==> config.mk <==
export PLATFORM = ihp-sg13g2
export DESIGN_NAME = output_neuron_mac
export DESIGN_NICKNAME = d
export VERILOG_FILES = /design/src/rtl/output_neuron_mac_pkg.sv /design/src/rtl/sat_shift_q511.sv /design/src/rtl/output_neuron_mac.sv
export SDC_FILE = /design/constraint.sdc
export NUM_CORES = 1
export LEC_CHECK = 0
export ABC_AREA = 1
export BUFFER_PORTS_ARGS = -buffer_cell sg13g2_buf_4
export CAP_MARGIN = 40
export CELL_PAD_IN_SITES_DETAIL_PLACEMENT = 1
export CELL_PAD_IN_SITES_GLOBAL_PLACEMENT = 2
export CORE_ASPECT_RATIO = 1.5
export CORE_MARGIN = 22
export CORE_UTILIZATION = 40
export CTS_BUF_LIST = sg13g2_buf_4
export CTS_CLUSTER_DIAMETER = 80
export CTS_CLUSTER_SIZE = 6
export DETAILED_ROUTE_END_ITERATION = 10
export PLACE_DENSITY_LB_ADDON = 0.15
export SYNTH_ARGS = -nofsm -noshare
export SYNTH_HDL_FRONTEND = slang
export SYNTH_SLANG_ARGS = --single-unit
==> constraint.sdc <==
create_clock -name clk -period 3.8 [get_ports clk]
set_input_delay 0.95 -clock clk [delete_from_list [all_inputs] [get_ports clk]]
set_output_delay 0.95 -clock clk [all_outputs]
set_load 0.1 [all_outputs]
==> src/rtl/output_neuron_mac_pkg.sv <==
// Shared Q5.11 constants for the neuron layers: widths, output-layer weights, bias and the
// sequencer state encoding.
package output_neuron_mac_pkg;

  localparam int unsigned N    = 16;
  localparam int unsigned FRAC = 11;
  localparam int unsigned K    = 4;

  localparam logic [N-1:0] Bias = 16'h0400;

  localparam logic [1:0] StCollect = 2'd0;
  localparam logic [1:0] StMac     = 2'd1;
  localparam logic [1:0] StBias    = 2'd2;
  localparam logic [1:0] StSat     = 2'd3;

  // Output-layer weights {1.0, -0.5, 0.25, 2.0}; indices past the table read as zero.
  function automatic logic [N-1:0] weight(input int unsigned idx);
    case (idx)
      0:       weight = 16'h0800;
      1:       weight = 16'hFC00;
      2:       weight = 16'h0200;
      3:       weight = 16'h1000;
      default: weight = '0;
    endcase
  endfunction

endpackage

==> src/rtl/sat_shift_q511.sv <==
// Arithmetic right shift of the wide accumulator back to Q5.11 with saturation to the
// N-bit signed range.
module sat_shift_q511 #(
  parameter int unsigned AccW = 34,
  parameter int unsigned N    = 16,
  parameter int unsigned Frac = 11
) (
  input  logic signed [AccW-1:0] i_acc,
  output logic        [N-1:0]    o_res
);

  localparam logic signed [AccW-1:0] MaxVal = {{(AccW-N+1){1'b0}}, {(N-1){1'b1}}};
  localparam logic signed [AccW-1:0] MinVal = {{(AccW-N+1){1'b1}}, {(N-1){1'b0}}};

  logic signed [AccW-1:0] w_shifted;

  // Arithmetic shift floors toward minus infinity.
  assign w_shifted = i_acc >>> Frac;

  always_comb begin
    o_res = w_shifted[N-1:0];
    if (w_shifted > MaxVal) begin
      o_res = MaxVal[N-1:0];
    end else if (w_shifted < MinVal) begin
      o_res = MinVal[N-1:0];
    end
  end

endmodule

==> src/rtl/output_neuron_mac.sv <==
// Output neuron: buffers K hidden activations, runs a sequential MAC against the fixed weights,
// adds the bias and emits a saturated Q5.11 result with a class bit and a one-cycle rdy pulse.
module output_neuron_mac #(
  parameter int unsigned N = output_neuron_mac_pkg::N,
  parameter int unsigned K = output_neuron_mac_pkg::K
) (
  input  logic         clk,
  input  logic         rst,
  input  logic         ena,
  input  logic [N-1:0] in_data,
  input  logic         in_valid,
  output logic         busy,
  output logic [N-1:0] res,
  output logic         cls,
  output logic         rdy
);

  import output_neuron_mac_pkg::*;

  localparam int unsigned AccW = 2 * N + $clog2(K);
  localparam int unsigned CntW = (K > 1) ? $clog2(K) : 1;

  logic [1:0]             r_state;
  logic [CntW-1:0]        r_cnt;
  logic [CntW-1:0]        r_idx;
  logic signed [AccW-1:0] r_acc;
  logic signed [N-1:0]    r_buf [K];
  logic [N-1:0]           r_res;
  logic                   r_cls;
  logic                   r_rdy;

  logic                   w_last_in;
  logic                   w_last_mac;
  logic signed [N-1:0]    w_weight;
  logic signed [N-1:0]    w_bias;
  logic signed [2*N-1:0]  w_prod;
  logic signed [AccW-1:0] w_bias_ext;
  logic [N-1:0]           w_sat;

  assign w_last_in  = (r_cnt == CntW'(K - 1));
  assign w_last_mac = (r_idx == CntW'(K - 1));
  assign w_weight   = N'(weight(32'(r_idx)));
  assign w_bias     = N'(Bias);
  assign w_prod     = r_buf[r_idx] * w_weight;
  assign w_bias_ext = {{(AccW-N){w_bias[N-1]}}, w_bias} <<< FRAC;

  sat_shift_q511 #(
    .AccW(AccW),
    .N   (N),
    .Frac(FRAC)
  ) u_sat (
    .i_acc(r_acc),
    .o_res(w_sat)
  );

  // Buffer has no reset: every slot is written in COLLECT before MAC reads it.
  always_ff @(posedge clk) begin
    if (ena && in_valid && (r_state == StCollect)) begin
      r_buf[r_cnt] <= in_data;
    end
  end

  always_ff @(posedge clk or posedge rst) begin
    if (rst) begin
      r_state <= StCollect;
      r_cnt   <= '0;
      r_idx   <= '0;
      r_acc   <= '0;
      r_res   <= '0;
      r_cls   <= 1'b0;
      r_rdy   <= 1'b0;
    end else if (ena) begin
      r_rdy <= 1'b0;
      case (r_state)
        StCollect: begin
          if (in_valid) begin
            r_cnt <= w_last_in ? '0 : r_cnt + 1'b1;
            if (w_last_in) begin
              r_state <= StMac;
              r_idx   <= '0;
              r_acc   <= '0;
            end
          end
        end
        StMac: begin
          r_acc <= r_acc + AccW'(w_prod);
          r_idx <= w_last_mac ? '0 : r_idx + 1'b1;
          if (w_last_mac) begin
            r_state <= StBias;
          end
        end
        StBias: begin
          r_acc   <= r_acc + w_bias_ext;
          r_state <= StSat;
        end
        StSat: begin
          r_res   <= w_sat;
          r_cls   <= ($signed(w_sat) > 0);
          r_rdy   <= 1'b1;
          r_state <= StCollect;
        end
        default: r_state <= StCollect;
      endcase
    end
  end

  assign busy = (r_state != StCollect);
  assign res  = r_res;
  assign cls  = r_cls;
  assign rdy  = r_rdy;

endmodule
==> ihp-sg13g2_excerpts/config.mk <==
# Excerpt of ihp-sg13g2/config.mk
# The design's config.mk overrides what is set with ?=.
export DONT_USE_CELLS += \
sg13g2_lgcp_1 \
sg13g2_sighold \
sg13g2_slgcp_1 \
sg13g2_dfrbp_2
export IO_PLACER_V ?= Metal2
export IO_PLACER_H ?= Metal3
export MIN_ROUTING_LAYER    ?= Metal2
export MAX_ROUTING_LAYER    ?= Metal5
==> ihp-sg13g2_excerpts/tech.lef <==
# Excerpt of ihp-sg13g2/lef/sg13g2_tech.lef
LAYER Metal1
  TYPE ROUTING ;
  DIRECTION HORIZONTAL ;
  PITCH 0.42 ;
  WIDTH 0.16 ;
END Metal1
LAYER Metal2
  TYPE ROUTING ;
  DIRECTION VERTICAL ;
  PITCH 0.48 ;
  WIDTH 0.20 ;
END Metal2
LAYER Metal3
  TYPE ROUTING ;
  DIRECTION HORIZONTAL ;
  PITCH 0.42 ;
  WIDTH 0.20 ;
END Metal3
LAYER Metal4
  TYPE ROUTING ;
  DIRECTION VERTICAL ;
  PITCH 0.48 ;
  WIDTH 0.20 ;
END Metal4
LAYER Metal5
  TYPE ROUTING ;
  DIRECTION HORIZONTAL ;
  PITCH 0.42 ;
  WIDTH 0.20 ;
END Metal5
# Excerpt of ihp-sg13g2/lef/sg13g2_stdcell.lef
SITE CoreSite
  CLASS CORE ;
  SIZE 0.48 BY 3.78 ;
END CoreSite
==> ihp-sg13g2_excerpts/setRC.tcl <==
# Excerpt of ihp-sg13g2/setRC.tcl
# Resistance in kohm and capacitance in pF, per um of wire. Final timing uses extracted values instead.
set_layer_rc -layer Metal2 -resistance 2.53519E-03 -capacitance 1.69121E-04
set_layer_rc -layer Metal3 -resistance 1.54329E-03 -capacitance 1.82832E-04
set_layer_rc -layer Metal4 -resistance 6.31424E-04 -capacitance 1.66454E-04
set_layer_rc -layer Metal5 -resistance 6.84051E-04 -capacitance 8.57431E-05
set_wire_rc -signal -resistance 2.07259E-03 -capacitance 1.73072E-04
set_wire_rc -clock -resistance 2.48603E-03 -capacitance 1.44812E-04
==> ihp-sg13g2_excerpts/cells.lib <==
/* Parts of the Liberty data used for synthesis and timing (excerpt, values as in the source). It
   holds, for a selection of cell families, the type with the most total area after synthesis (run
   1). It also covers part of the worst setup path after layout (run 1). Delay tables are given for
   some arcs of that path. Other cells, attributes and tables are omitted. */
/* ihp-sg13g2/lib/sg13g2_stdcell_typ_1p20V_25C.lib */
library (sg13g2_stdcell_typ_1p20V_25C) {
  delay_model : table_lookup;
  capacitive_load_unit (1,pf);
  leakage_power_unit : "1pW";
  time_unit : "1ns";
  voltage_unit : "1V";
  nom_temperature : 25;
  nom_voltage : 1.2;
  operating_conditions (sg13g2_stdcell_typ_1p20V_25C) {
    process : 1;
    temperature : 25;
    voltage : 1.2;
  }
  lu_table_template (TIMING_DELAY_7x7ds1) {
    variable_1 : input_net_transition;
    variable_2 : total_output_net_capacitance;
  }
  cell (sg13g2_dfrbpq_1) {
    area : 48.9888;
    cell_leakage_power : 510.516;
    pin (Q) {
      direction : "output";
      function : "IQ";
    }
    pin (CLK) {
      direction : "input";
      capacitance : 0.00276968;
    }
    pin (D) {
      direction : "input";
      capacitance : 0.00141962;
    }
    pin (RESET_B) {
      direction : "input";
      capacitance : 0.00508666;
    }
    ff (IQ,IQN) {
      clear : "RESET_B'";
      clocked_on : "CLK";
      next_state : "D";
    }
  }
  cell (sg13g2_nand2_1) {
    area : 7.2576;
    cell_leakage_power : 81.2456;
    pin (Y) {
      direction : "output";
      function : "!(A*B)";
    }
    pin (A) {
      direction : "input";
      capacitance : 0.00288593;
    }
    pin (B) {
      direction : "input";
      capacitance : 0.00297812;
    }
  }
  cell (sg13g2_nand2_2) {
    area : 10.8864;
    pin (Y) {
      direction : "output";
      function : "!(A*B)";
      timing () {
        related_pin : "A";
        timing_sense : negative_unate;
        timing_type : combinational;
        cell_fall (TIMING_DELAY_7x7ds1) {
          index_1 ("0.0186, 0.0966, 0.174, 0.3294, 0.6408, 1.263, 2.5074");
          index_2 ("0.001, 0.0468, 0.078, 0.1296, 0.216, 0.36, 0.6");
          values ( \
            "0.027759, 0.128487, 0.194985, 0.3049, 0.488909, 0.795165, 1.30555", \
            "0.0486642, 0.169885, 0.237191, 0.347275, 0.531201, 0.837848, 1.34838", \
            "0.0604594, 0.205843, 0.277278, 0.388975, 0.572965, 0.879277, 1.39052", \
            "0.0763355, 0.262417, 0.345925, 0.467489, 0.655471, 0.962134, 1.4726", \
            "0.099341, 0.346731, 0.452737, 0.598365, 0.809961, 1.12933, 1.64114", \
            "0.131764, 0.467953, 0.607116, 0.796369, 1.05556, 1.42464, 1.97195", \
            "0.178595, 0.631576, 0.82412, 1.07624, 1.41814, 1.88283, 2.53313" \
          );
        }
      }
    }
    pin (A) {
      direction : "input";
      capacitance : 0.00559162;
    }
    pin (B) {
      direction : "input";
      capacitance : 0.00571313;
    }
  }
  cell (sg13g2_nor2_2) {
    area : 10.8864;
    pin (Y) {
      direction : "output";
      function : "!(A+B)";
      timing () {
        related_pin : "A";
        timing_sense : negative_unate;
        timing_type : combinational;
        cell_rise (TIMING_DELAY_7x7ds1) {
          index_1 ("0.0186, 0.0966, 0.174, 0.3294, 0.6408, 1.263, 2.5074");
          index_2 ("0.001, 0.0234, 0.039, 0.0648, 0.108, 0.18, 0.3");
          values ( \
            "0.0393946, 0.106203, 0.15156, 0.226241, 0.351065, 0.55913, 0.905332", \
            "0.0627281, 0.136898, 0.183051, 0.258155, 0.383367, 0.591488, 0.938075", \
            "0.0745904, 0.16073, 0.209575, 0.286174, 0.411712, 0.620061, 0.966714", \
            "0.0886413, 0.198483, 0.254663, 0.338018, 0.468399, 0.678387, 1.02547", \
            "0.103554, 0.253653, 0.325128, 0.424193, 0.570256, 0.792368, 1.14477", \
            "0.12346, 0.326083, 0.422011, 0.551189, 0.728166, 0.984079, 1.36435", \
            "0.151259, 0.4223, 0.551574, 0.725507, 0.961217, 1.27751, 1.72753" \
          );
        }
      }
    }
    pin (A) {
      direction : "input";
      capacitance : 0.00580332;
    }
    pin (B) {
      direction : "input";
      capacitance : 0.00560432;
    }
  }
  cell (sg13g2_o21ai_1) {
    area : 9.072;
    cell_leakage_power : 126.64;
    pin (Y) {
      direction : "output";
      function : "!((A1+A2)*B1)";
    }
    pin (A1) {
      direction : "input";
      capacitance : 0.00337155;
    }
    pin (A2) {
      direction : "input";
      capacitance : 0.0033406;
    }
    pin (B1) {
      direction : "input";
      capacitance : 0.00320963;
    }
  }
}
The excerpt's cells in the synthesized netlist (run 1)
- instances and area (library cell ; count ; area of all instances (um2)):
    dfrbpq_1 ; 113 ; 5535.7
    nand2_1 ; 272 ; 1974.1
    o21ai_1 ; 137 ; 1242.9
    nand2_2 ; 40 ; 435.5
    nor2_2 ; 19 ; 206.8
    other types (33) ; 828 ; 7615.8
    total ; 1409 ; 17010.7

Cell delays on the worst setup path of the routed design (run 1)
Loads are pin plus wire capacitance. Wire resistance can move a delay away from a plain table lookup.
- path kind: reg-to-reg
- launch clock arrival: 0.3917 ns
- arcs (library cell ; timing arc ; transitions ; wire delay to the input (ns) ; input transition (ns) ; load capacitance (pF) ; cell delay (ns)):
    dfrbpq_2 ; CLK -> Q ; rise -> fall ; 0.0000 ; 0.0349 ; 0.0335 ; 0.2186
    buf_8 ; A -> X ; fall -> fall ; 0.0006 ; 0.0639 ; 0.0509 ; 0.1021
    nor2_2 ; A -> Y ; fall -> rise ; 0.0002 ; 0.0345 ; 0.0490 ; 0.1865
    inv_1 ; A -> Y ; rise -> fall ; 0.0011 ; 0.2140 ; 0.0038 ; 0.0678
    o21ai_1 ; A1 -> Y ; fall -> rise ; 0.0000 ; 0.0488 ; 0.0108 ; 0.1472
    nor2_2 ; A -> Y ; rise -> fall ; 0.0001 ; 0.1380 ; 0.0152 ; 0.0882
    buf_1 ; A -> X ; fall -> fall ; 0.0003 ; 0.0566 ; 0.0090 ; 0.0885
    a21oi_2 ; B1 -> Y ; fall -> rise ; 0.0001 ; 0.0375 ; 0.0228 ; 0.1125
    nand3_1 ; B -> Y ; rise -> fall ; 0.0004 ; 0.1177 ; 0.0116 ; 0.1541
    nand3_1 ; A -> Y ; fall -> rise ; 0.0002 ; 0.1231 ; 0.0082 ; 0.0823
    nand3b_1 ; B -> Y ; rise -> fall ; 0.0001 ; 0.0635 ; 0.0072 ; 0.1096
    buf_2 ; A -> X ; fall -> fall ; 0.0001 ; 0.0865 ; 0.0116 ; 0.1070
    [... 15 more ...] ; -- ; -- ; -- ; -- ; -- ; --
    a21oi_2 ; A2 -> Y ; fall -> rise ; 0.0001 ; 0.0399 ; 0.0118 ; 0.0907
    nand2b_2 ; B -> Y ; rise -> fall ; 0.0002 ; 0.0758 ; 0.0066 ; 0.0572
    o21ai_1 ; A1 -> Y ; fall -> rise ; 0.0000 ; 0.0418 ; 0.0145 ; 0.1702
    nand3_1 ; B -> Y ; rise -> fall ; 0.0002 ; 0.1722 ; 0.0061 ; 0.1317
    nand2_2 ; A -> Y ; fall -> rise ; 0.0000 ; 0.0883 ; 0.0138 ; 0.0614
    nand3_1 ; A -> Y ; rise -> fall ; 0.0002 ; 0.0487 ; 0.0081 ; 0.0981
    o21ai_1 ; A2 -> Y ; fall -> rise ; 0.0001 ; 0.0906 ; 0.0120 ; 0.1658
    nand3_1 ; A -> Y ; rise -> fall ; 0.0001 ; 0.1531 ; 0.0034 ; 0.0983
    nand2_1 ; A -> Y ; fall -> rise ; 0.0000 ; 0.0741 ; 0.0057 ; 0.0544
    xnor2_1 ; B -> Y ; rise -> rise ; 0.0000 ; 0.0436 ; 0.0070 ; 0.0963
    nand2_2 ; A -> Y ; rise -> fall ; 0.0001 ; 0.0934 ; 0.0072 ; 0.0642
    a21oi_2 ; A1 -> Y ; fall -> rise ; 0.0000 ; 0.0596 ; 0.0027 ; 0.0608
- data arrival time: 3.9888 ns
- data required time: 4.0791 ns
- path slack: 0.0904 ns

==> results of run 1 <==
==> worst min path at each step <==
stage | slack, ns | cells after the start | to
after global placement | 0.28 | 2 | r_buf[2][2]
final | 0.29 | 2 | res[15]
after floorplan | 0.27 | 2 | r_buf[2][2]
after detailed placement | 0.28 | 2 | r_buf[2][8]
after CTS | 0.29 | 2 | r_buf[2][8]
after global routing | 0.31 | 2 | r_buf[0][5]
==> placed cells by master, fill, tap and decap left out, types with 8 or more instances in the layout <==
cell / instances
a21oi_1: 92
nor2_1: 94
nor3_1: 17
a21oi_2: 16
tiehi: 64
xnor2_1: 69
o21ai_1: 137
buf_2: 12
nor2b_1: 22
nand2b_1: 34
a22oi_1: 29
nor2_2: 28
nand3_1: 96
inv_2: 8
nand3b_1: 15
buf_4: 91
buf_1: 102
inv_1: 206
dfrbpq_1: 112
nand2_1: 242
and2_1: 14
a21o_1: 10
xor2_1: 39
nand2_2: 70
==> metrics by stage <==
step / setup TNS, ns / utilization, % / cells
3_5_place_dp: -0.0545 / 43.0 / 1537
4_1_cts: 0 / 45.0 / 1605
5_1_grt: -0.986 / 46.6 / 1656
3_3_place_gp: 0 / 43.0 / 1537
6_report: 0 / 46.6 / 1656
2_1_floorplan: 0 / - / 1472
==> cell families (layout without fill, tap and decap cells) <==
family	count (synthesis)	after routing	synth area share, %
mux	1	1	0.107
xor+xnor	108	108	9.22
compound gates	286	286	16.1
buf+inv	244	428	9.82
flops	113	113	32.5
simple gates	656	656	32.2
other cells	1	64	0.0427
==> critical path: cells and delay by family, from the launching register on <==
| kind | cells | cell delay, ns |
|---|---|---|
| AO/OA/AOI/OAI | 6 | 0.75 |
| flip-flops | 1 | 0.22 |
| buffers and inverters | 4 | 0.37 |
| XOR/XNOR | 1 | 0.10 |
| AND/OR/NAND/NOR | 27 | 2.16 |
==> timing repair <==
action / 4_1_cts / 5_1_grt
hold buffers: 0 / 0
pin swaps: 4 / 67
resized for setup: 1 / 68
setup endpoints to repair: 3 / 9
setup buffers: 4 / 51
==> per-layer routing <==
| layer | GRT usage [%] | part of all wire, % | vias to the layer above |
|---|---|---|---|
| Metal5 | 0 | 0 | - |
| Metal4 | 0.132 | 1.6 | 0 |
| Metal3 | 11.3 | 38 | 77 |
| Metal2 | 21.2 | 60 | 4031 |
| Metal1 | - | - | 5028 |
==> flip-flops by register name, summed over array words and instances (netlist names) <==
| name | flops |
|---|---|
| r_cnt | 2 |
| rdy | 1 |
| cls | 1 |
| r_buf | 64 |
| r_state | 2 |
| r_acc | 25 |
| r_idx | 2 |
| res | 16 |
==> area by class of cell <==
cell class              instances  area, sq um  share of cell area [%]
multi-input cells            1051        10000                    51.3
clock inverters                15         81.6                   0.418
clock buffers                  49          711                    3.64
flip-flops and latches        113         5540                    28.4
repair buffers                160         1550                    7.96
inverters                     204         1170                    5.98
tie cells                      64          464                    2.38
==> results by group, run 1 <==
Synthesis
  – Yosys cell types: 38
  – Syn Area/Cell: 12.1 sq um
  – FF+latch count, synth: 113
  – Synth Warn #: 1
  – Most numerous cell in the Yosys netlist: nand2_1
  – Top post-synthesis cells by count: nand2_1, inv_1, o21ai_1, dfrbpq_1, nor2_1
  – Top-area cell type share of the netlist area: 32.5%
  – Area contributors post-synth: dfrbpq_1, nand2_1, o21ai_1
  – Post-Syn Area: 17000 sq um
  – Ys flop type: dfrbpq_1
  – Post-synth top area cell: dfrbpq_1
  – Post-Syn Instances: 1409
  – Sequential share of the synthesized area: 32.5%

Die
  – Die Y: 297 microns
  – Well Taps: 0
  – Num rows: 66
  – Die area: 63000 sq um
  – I/O pin total: 39
  – Initial core utilization: 40.6%
  – Die width: 212 microns
  – Core footprint: 41900 sq um

Critical path
  – Worst setup path startpoint: r_idx[0]
  – CP Max Fanout: 7
  – Reg-to-reg startpoint: r_idx[0]
  – Arr. time, crit path: 3.99 ns
  – Critical path class: reg -> reg
  – Worst setup EP type: flop
  – Worst reg2reg path endpoint: r_acc[30]
  – Worst setup path endpoint: r_acc[30]
  – Critical path required time: 4.08 ns
  – Worst R2R Path Depth: 38
  – CP max stage delay: 0.22 ns
  – Worst setup SP type: flop
  – CP dominant cell by count: nand2_2
  – R2r setup slk: 0.09 ns
  – Critical-path top delay cell: dfrbpq_2

Timing
  – Crit share post-route: 97.6%
  – Actual slew at the worst max-slew pin: 0.471 ns
  – Unrepaired setup endpoints after global routing: yes
  – Worst Slack Setup Final: 0.0904 ns
  – Slew Limit Fails: 0
  – Pins over their fanout limit: 1
  – Crit path time final: 3.71 ns
  – Max Freq: 0.270 GHz
  – Final Hold Fails: 0
  – Rel. slew slack: 81.2%
  – # setup viols final: 0
  – Hold WS: 0.293 ns
  – Skew final: 0.0141 ns

Outcome
  – Violated checks: fanout limit
  – Status: finished with violations

GRT
  – Vias in the first global route: 9455
  – Antenna violations before repair: 0
  – Largest net degree at the start of global routing: 17
  – GRT overflow: 0
  – Gr usage total: 7.89%
  – First-pass GRT wire length: 58.6 mm

Routing
  – Metal3 WL: 14.3 mm
  – DRC: 0
  – Metal2 Routed Length: 22.3 mm
  – Final ANT Viol Nets: 0
  – DR vias: 9136
  – Drt pass-1 iters: 4
  – Routed wire per std cell: 22.5 microns
  – Post-Route WL: 37.2 mm
  – DR vias/cell: 5.52
  – Iter 0 DRT Violations: 332
  – Routed wire length on Metal4: 610 microns

Cells and area
  – Antenna diodes: 0
  – Layout area overhead: 14.7%
  – Final Cell Area: 19500 sq um
  – Fraction of layout cells with a size suffix above 1: 14.9%
  – Fillers: 3248
  – Final #Nets: 1663

Place
  – Number of port buffers: 38
  – DP Worst Slack: -0.0308 ns
  – Placed instance area: 18000 sq um
  – RePlAce Congestion: 0.478
  – HPWL Detailed: 30.1 mm

Clock tree
  – Root Driver: buf_4
  – CTS tree: done
  – Clock sink total: 113
  – Clock slew at reported path FFs: 0.04 ns
  – CTS Buf Count: 49
  – H-tree levels: 5
  – Worst-skew pair later-pin latency: 0.40 ns
  – Worst-case clock buffer depth: 3

Worst hold path
  – Hold Startpoint: res[15]
  – Tightest Hold Check Type: reg -> reg

Job
  – Max cap viols: 0
Power of run 1 is left out: the tool's default activity adds up to more than one toggle a clock period on the data nets, which glitch-free logic cannot reach.
==> run 2, diff against run 1 <==
--- a/config.mk
+++ b/config.mk
@@ -12,8 +12,7 @@
 export CELL_PAD_IN_SITES_GLOBAL_PLACEMENT = 2
 export CORE_ASPECT_RATIO = 1.5
 export CORE_MARGIN = 22
-export CORE_UTILIZATION = 40
-export CTS_BUF_LIST = sg13g2_buf_4
+export CORE_UTILIZATION = 39
 export CTS_CLUSTER_DIAMETER = 80
 export CTS_CLUSTER_SIZE = 6
 export DETAILED_ROUTE_END_ITERATION = 10
==> run 2 against run 1 <==
Against the previous run: the flow still finishes with violations (fanout limit); final cell count grew 2.0%; via count grew 1.5%; flip-flop and latch count is the same; critical path depth grew 1; global-route usage shrank 0.076 points; die area grew 2.1%; core utilization grew 0.99 points; clock skew shrank 0.0073 ns; maximum frequency grew 2.3%; register-to-register slack gained 0.08 ns; sequential share of layout area shrank 1.4 points; design area grew 5.2%.
==> results by group, run 2 (synthesis results as in run 1) <==
Die
  – Initial core utilization: 39.4% (was 40.6%)
  – Die area: 64300 sq um (was 63000 sq um)
  – Well Taps: 0 (unchanged)
  – Core footprint: 43200 sq um (was 41900 sq um)
  – Die width: 215 microns (was 212 microns)
  – Die Y: 300 microns (was 297 microns)
  – I/O pin total: 39 (unchanged)
  – Num rows: 67 (was 66)

Cells and area
  – Fillers: 3292 (was 3248)
  – Antenna diodes: 0 (unchanged)
  – Layout area overhead: 20.6% (was 14.7%)
  – Commonest non-fill, non-tap cell in the layout: nand2_1 (unchanged)
  – Final Cell Area: 20500 sq um (was 19500 sq um)
  – Fraction of layout cells with a size suffix above 1: 14.0% (was 14.9%)
  – Max reg flops: 64 (unchanged)
  – Top reg by flops: r_buf (unchanged)
  – Final #Nets: 1696 (was 1663)
  – Most frequent cells in the layout: nand2_1, inv_1, o21ai_1, buf_1, dfrbpq_1 (was nand2_1, inv_1, o21ai_1, dfrbpq_1, buf_1)

GRT
  – Largest net degree at the start of global routing: 17 (unchanged)
  – Metal2 usage: 20.6% (was 21.2%)
  – Vias in the first global route: 9493 (was 9455)
  – Metal4 Track Usage GR: 0.0207% (was 0.132%)
  – GRT busiest layer: Metal2 (unchanged)
  – Global routing usage on Metal3: 11.6% (was 11.3%)
  – Gr usage total: 7.81% (was 7.89%)
  – GRT overflow: 0 (unchanged)
  – First-pass GRT wire length: 58.5 mm (was 58.6 mm)
  – Antenna violations before repair: 0 (unchanged)

Timing
  – Unrepaired setup endpoints after global routing: yes (unchanged)
  – Worst Slack Setup Final: 0.174 ns (was 0.0904 ns)
  – Rel. slew slack: 80.0% (was 81.2%)
  – Skew final: 0.00680 ns (was 0.0141 ns)
  – Crit share post-route: 95.4% (was 97.6%)
  – Max Freq: 0.276 GHz (was 0.270 GHz)
  – Actual slew at the worst max-slew pin: 0.502 ns (was 0.471 ns)
  – # setup viols final: 0 (unchanged)
  – Setup TNS: 0 ns (unchanged)
  – Crit path time final: 3.63 ns (was 3.71 ns)
  – Slew Limit Fails: 0 (unchanged)
  – Pins over their fanout limit: 1 (unchanged)
  – Final Hold Fails: 0 (unchanged)

Clock tree
  – Worst-case clock buffer depth: 3 (unchanged)
  – Clock slew at reported path FFs: 0.03 ns (was 0.04 ns)
  – H-tree levels: 5 (unchanged)
  – Root Driver: buf_8 (was buf_4)
  – CTS tree: done (unchanged)
  – Worst-skew pair later-pin latency: 0.38 ns (was 0.40 ns)
  – CTS Buf Count: 49 (unchanged)
  – Clock sink total: 113 (unchanged)

Job
  – Max cap viols: 0 (unchanged)

Critical path
  – R2r setup slk: 0.17 ns (was 0.09 ns)
  – CP Max Fanout: 7 (unchanged)
  – Critical-path top delay cell: dfrbpq_2 (unchanged)
  – Arr. time, crit path: 3.88 ns (was 3.99 ns)
  – Worst R2R Path Depth: 39 (was 38)
  – Worst setup SP type: flop (unchanged)
  – Worst reg2reg path endpoint: r_acc[30] (unchanged)
  – CP dominant cell by count: nand2_2 (unchanged)
  – Worst setup EP type: flop (unchanged)
  – Critical path class: reg -> reg (unchanged)
  – Critical path required time: 4.06 ns (was 4.08 ns)
  – Reg-to-reg startpoint: r_idx[0] (unchanged)
  – CP max stage delay: 0.20 ns (was 0.22 ns)

Outcome
  – Violated checks: fanout limit (unchanged)
  – Status: finished with violations (unchanged)

Routing
  – Iter 0 DRT Violations: 345 (was 332)
  – Final ANT Viol Nets: 0 (unchanged)
  – Post-Route WL: 37.6 mm (was 37.2 mm)
  – Routed wire per std cell: 22.2 microns (was 22.5 microns)
  – DR vias/cell: 5.49 (was 5.52)
  – Drt pass-1 iters: 4 (unchanged)
  – DR vias: 9271 (was 9136)
  – DRC: 0 (unchanged)

Place
  – Placed instance area: 18000 sq um (about the same)
  – HPWL Detailed: 29.9 mm (was 30.1 mm)
  – Number of port buffers: 38 (unchanged)
  – RePlAce Congestion: 0.485 (was 0.478)
  – DP Worst Slack: -0.0329 ns (was -0.0308 ns)

Worst hold path
  – Hold path depth: 2 (unchanged)
  – Hold Startpoint: r_buf[0][13] (was res[15])
  – Hold Path End: r_buf[0][13] (was res[15])
  – Tightest Hold Check Type: reg -> reg (unchanged)
[run 2: cell types whose count changed in the layout (fill, tap and decap cells not counted), moves of 2 or more]
cell / delta
buf_1: +32
nor2_1: +5
nor2_2: -5
buf_16: +16
inv_1: -2
nand2_1: +7
nand2_2: -7
buf_8: +35
buf_4: -50
inv_2: +2
[run 2: repair_timing]
action,CTS,global route
setup buffers,4,87
resized for setup,2,52
hold buffers,0,0
pin swaps,4,82
setup endpoints to repair,2,8
endpoints found under the hold margin,0,0
[run 2: how the worst max path moves through the flow]
stage	slack [ns]	startpoint	cells past startpoint	endpoint
after floorplan	0.55	r_idx[0]	32	r_acc[32]
after detailed placement	-0.03	r_idx[1]	36	r_acc[30]
final	0.17	r_idx[0]	39	r_acc[30]
after CTS	0.006	r_idx[0]	37	r_acc[32]
after global routing	-0.18	r_idx[0]	36	r_acc[30]
after global placement	0.07	r_idx[1]	36	r_acc[30]
[run 2: layer usage]
metal	wire [microns]	vias up
Metal5	0	-
Metal4	647	0
Metal3	14900	87
Metal2	22000	4098
Metal1	-	5086
[run 2: final cells by class]
type / instances / area, sq um / share of cell area, %
clock buffers: 49 / 1500 / 7.33
tie cells: 64 / 464 / 2.26
repair buffers: 193 / 1820 / 8.86
multi-input cells: 1051 / 9950 / 48.5
clock inverters: 15 / 81.6 / 0.398
flip-flops and latches: 113 / 5540 / 27.0
inverters: 204 / 1170 / 5.70
[run 2: critical path: cells and delay by family, from the launching register on]
family	cells	cell delay (ns)
simple gates	32	2.51
compound gates	5	0.55
xor+xnor	1	0.09
buf+inv	1	0.10
flops	1	0.20
[run 2: per-stage QoR]
step | hold WS (ns) | cells | utilization (%)
after floorplan | 0.266 | 1472 | -
after global placement | 0.279 | 1536 | 41.8
after detailed placement | 0.283 | 1536 | 41.8
after CTS | 0.291 | 1604 | 45.6
after global routing | 0.301 | 1689 | 47.6
final | 0.288 | 1689 | 47.6
Power of run 2 is left out for the same reason.
==> run 3, diff against run 2 <==
--- a/config.mk
+++ b/config.mk
@@ -12,7 +12,8 @@
 export CELL_PAD_IN_SITES_GLOBAL_PLACEMENT = 2
 export CORE_ASPECT_RATIO = 1.5
 export CORE_MARGIN = 22
-export CORE_UTILIZATION = 39
+export CORE_UTILIZATION = 40
+export CTS_BUF_LIST = sg13g2_buf_2 sg13g2_buf_4 sg13g2_buf_8
 export CTS_CLUSTER_DIAMETER = 80
 export CTS_CLUSTER_SIZE = 6
 export DETAILED_ROUTE_END_ITERATION = 10
==> run 3 against run 2 <==
Against the previous run: the flow still finishes with violations (fanout limit); sequential share of layout area increased by 0.36 points; worst hold slack better by 0.0029 ns; design area fell by 1.4%; flip-flop and latch count stayed put; non-clock buffer count down 5; critical path depth increased by 2; core utilization rose by 0.74 points; die area fell by 2.1%; critical endpoint unchanged; largest cell class unchanged; highest routed layer unchanged.
==> results by group, run 3 (synthesis results as in run 1) <==
Critical path
  – Worst Path Buf+Inv: 7 (was 1)
  – CP dominant cell by count: nand2_2 (unchanged)
  – Critical-path top delay cell: dfrbpq_2 (unchanged)
  – Worst setup SP type: flop (unchanged)
  – Worst setup EP type: flop (unchanged)
  – Critical path class: reg -> reg (unchanged)
  – Critical path required time: 3.99 ns (was 4.06 ns)
  – CP delay by family, top: simple AND/OR/NAND/NOR gates (unchanged)
  – Arr. time, crit path: 3.84 ns (was 3.88 ns)
  – CP Max Fanout: 8 (was 7)
  – CP max stage delay: 0.21 ns (was 0.20 ns)

Cells and area
  – Layout area overhead: 19.0% (was 20.6%)
  – Fraction of layout cells with a size suffix above 1: 15.4% (was 14.0%)
  – Max reg flops: 64 (unchanged)
  – Most frequent cells in the layout: nand2_1, inv_1, o21ai_1, buf_1, dfrbpq_1 (unchanged)
  – Footprint of the multi-input gates: 10000 sq um (was 9950 sq um)
  – Final #Nets: 1691 (was 1696)
  – Sequential Area: 5540 sq um (about the same)
  – Finished Layout Cells: 1684 (was 1689)
  – Fillers: 3223 (was 3292)
  – Commonest non-fill, non-tap cell in the layout: nand2_1 (unchanged)
  – Antenna diodes: 0 (unchanged)
  – Top reg by flops: r_buf (unchanged)

Clock tree
  – CTS tree: done (unchanged)
  – Clock slew at reported path FFs: 0.03 ns (about the same)
  – Root Driver: buf_8 (unchanged)
  – Clock sink total: 113 (unchanged)
  – Worst-case clock buffer depth: 3 (unchanged)
  – CTS Hold Bufs: 0 (unchanged)
  – Worst-skew pair later-pin latency: 0.31 ns (was 0.38 ns)
  – H-tree levels: 5 (unchanged)
  – CTS Buf Count: 49 (unchanged)

Outcome
  – Violated checks: fanout limit (unchanged)
  – Status: finished with violations (unchanged)

Worst hold path
  – Tightest Hold Check Type: reg -> reg (unchanged)

GRT
  – First-pass GRT wire length: 58.8 mm (was 58.5 mm)
  – Gr usage total: 7.92% (was 7.81%)
  – Vias in the first global route: 9463 (was 9493)
  – GRT overflow: 0 (unchanged)
  – Largest net degree at the start of global routing: 17 (unchanged)
  – Antenna violations before repair: 0 (unchanged)

Timing
  – Hold WS: 0.291 ns (was 0.288 ns)
  – Unrepaired setup endpoints after global routing: yes (unchanged)
  – Skew final: 0.00673 ns (was 0.00680 ns)
  – Actual slew at the worst max-slew pin: 0.489 ns (was 0.502 ns)
  – Crit share post-route: 96.2% (was 95.4%)
  – # setup viols final: 0 (unchanged)
  – Slew Limit Fails: 0 (unchanged)
  – Rel. slew slack: 80.5% (was 80.0%)
  – Pins over their fanout limit: 1 (unchanged)
  – Final Hold Fails: 0 (unchanged)
  – Crit path time final: 3.66 ns (was 3.63 ns)
  – Max Freq: 0.273 GHz (was 0.276 GHz)

Routing
  – Drt pass-1 iters: 4 (unchanged)
  – DRC: 0 (unchanged)
  – Routed wire per std cell: 22.4 microns (was 22.2 microns)
  – Final ANT Viol Nets: 0 (unchanged)
  – Metal3 WL: 14.3 mm (was 14.9 mm)
  – Uppermost layer routed: Metal4 (unchanged)
  – DR vias/cell: 5.53 (was 5.49)
  – Routed wire length on Metal4: 968 microns (was 647 microns)
  – Post-Route WL: 37.7 mm (was 37.6 mm)
  – Metal2 Routed Length: 22.4 mm (was 22.0 mm)
  – Iter 0 DRT Violations: 348 (was 345)
  – DR vias: 9320 (was 9271)

Die
  – I/O pin total: 39 (unchanged)
  – Well Taps: 0 (unchanged)
  – Num rows: 66 (was 67)
  – Core footprint: 41900 sq um (was 43200 sq um)
  – Initial core utilization: 40.6% (was 39.4%)
  – Die width: 212 microns (was 215 microns)
  – Die area: 63000 sq um (was 64300 sq um)
  – Die Y: 297 microns (was 300 microns)

Place
  – DP Cell Count: 1537 (was 1536)
  – HPWL Detailed: 30.1 mm (was 29.9 mm)
  – Number of port buffers: 38 (unchanged)
  – RePlAce Congestion: 0.478 (was 0.485)

Job
  – Max cap viols: 0 (unchanged)
run 3: path summary, 6_finish.rpt:
path,from,to,slack [ns],cells after the start
min,r_buf[0][9],r_buf[0][9],0.29,2
max reg2reg,r_idx[0],r_acc[30],0.14,41
min reg2reg,r_buf[0][9],r_buf[0][9],0.29,2
max,r_idx[0],r_acc[30],0.14,41
min in group asynchronous,rst,r_acc[32],0.92,2
max in group asynchronous,rst,r_acc[14],2.05,5
run 3: layer usage:
metal	GRT usage (%)	up-vias
Metal1	-	5087
Metal2	21.5	4119
Metal3	11.2	114
Metal4	0.188	0
Metal5	0	-
run 3: cell type report:
type | instances | share of cell area (%)
Clock inverter | 15 | 0.403
Clock buffer | 49 | 5.71
Inverter | 204 | 5.77
Sequential cell | 113 | 27.4
Tie cell | 64 | 2.29
Multi-Input combinational cell | 1051 | 49.5
Timing Repair Buffer | 188 | 9.00
run 3: metrics by stage:
step                instance area (sq um)  setup WS [ns]  TNS (ns)  utilization (%)
floorplan                           17500          0.550         0                -
global placement                    18000          0.113         0             43.0
detailed placement                  18000        -0.0308   -0.0545             43.0
CTS                                 19300        0.00459         0             46.0
global route                        20200         -0.214    -0.880             48.3
finish                              20200          0.143         0             48.3
run 3: what timing repair did:
action,in CTS,in global routing
setup endpoints to repair,3,10
resized for setup,1,77
pin swaps,4,93
setup buffers,4,79
run 3: worst min-delay path, delay by kind of cell, from the launching register on:
family          cells  cell delay (ns)
flops               1             0.17
simple gates        1             0.04
compound gates      1             0.04
Power of run 3 is left out for the same reason.
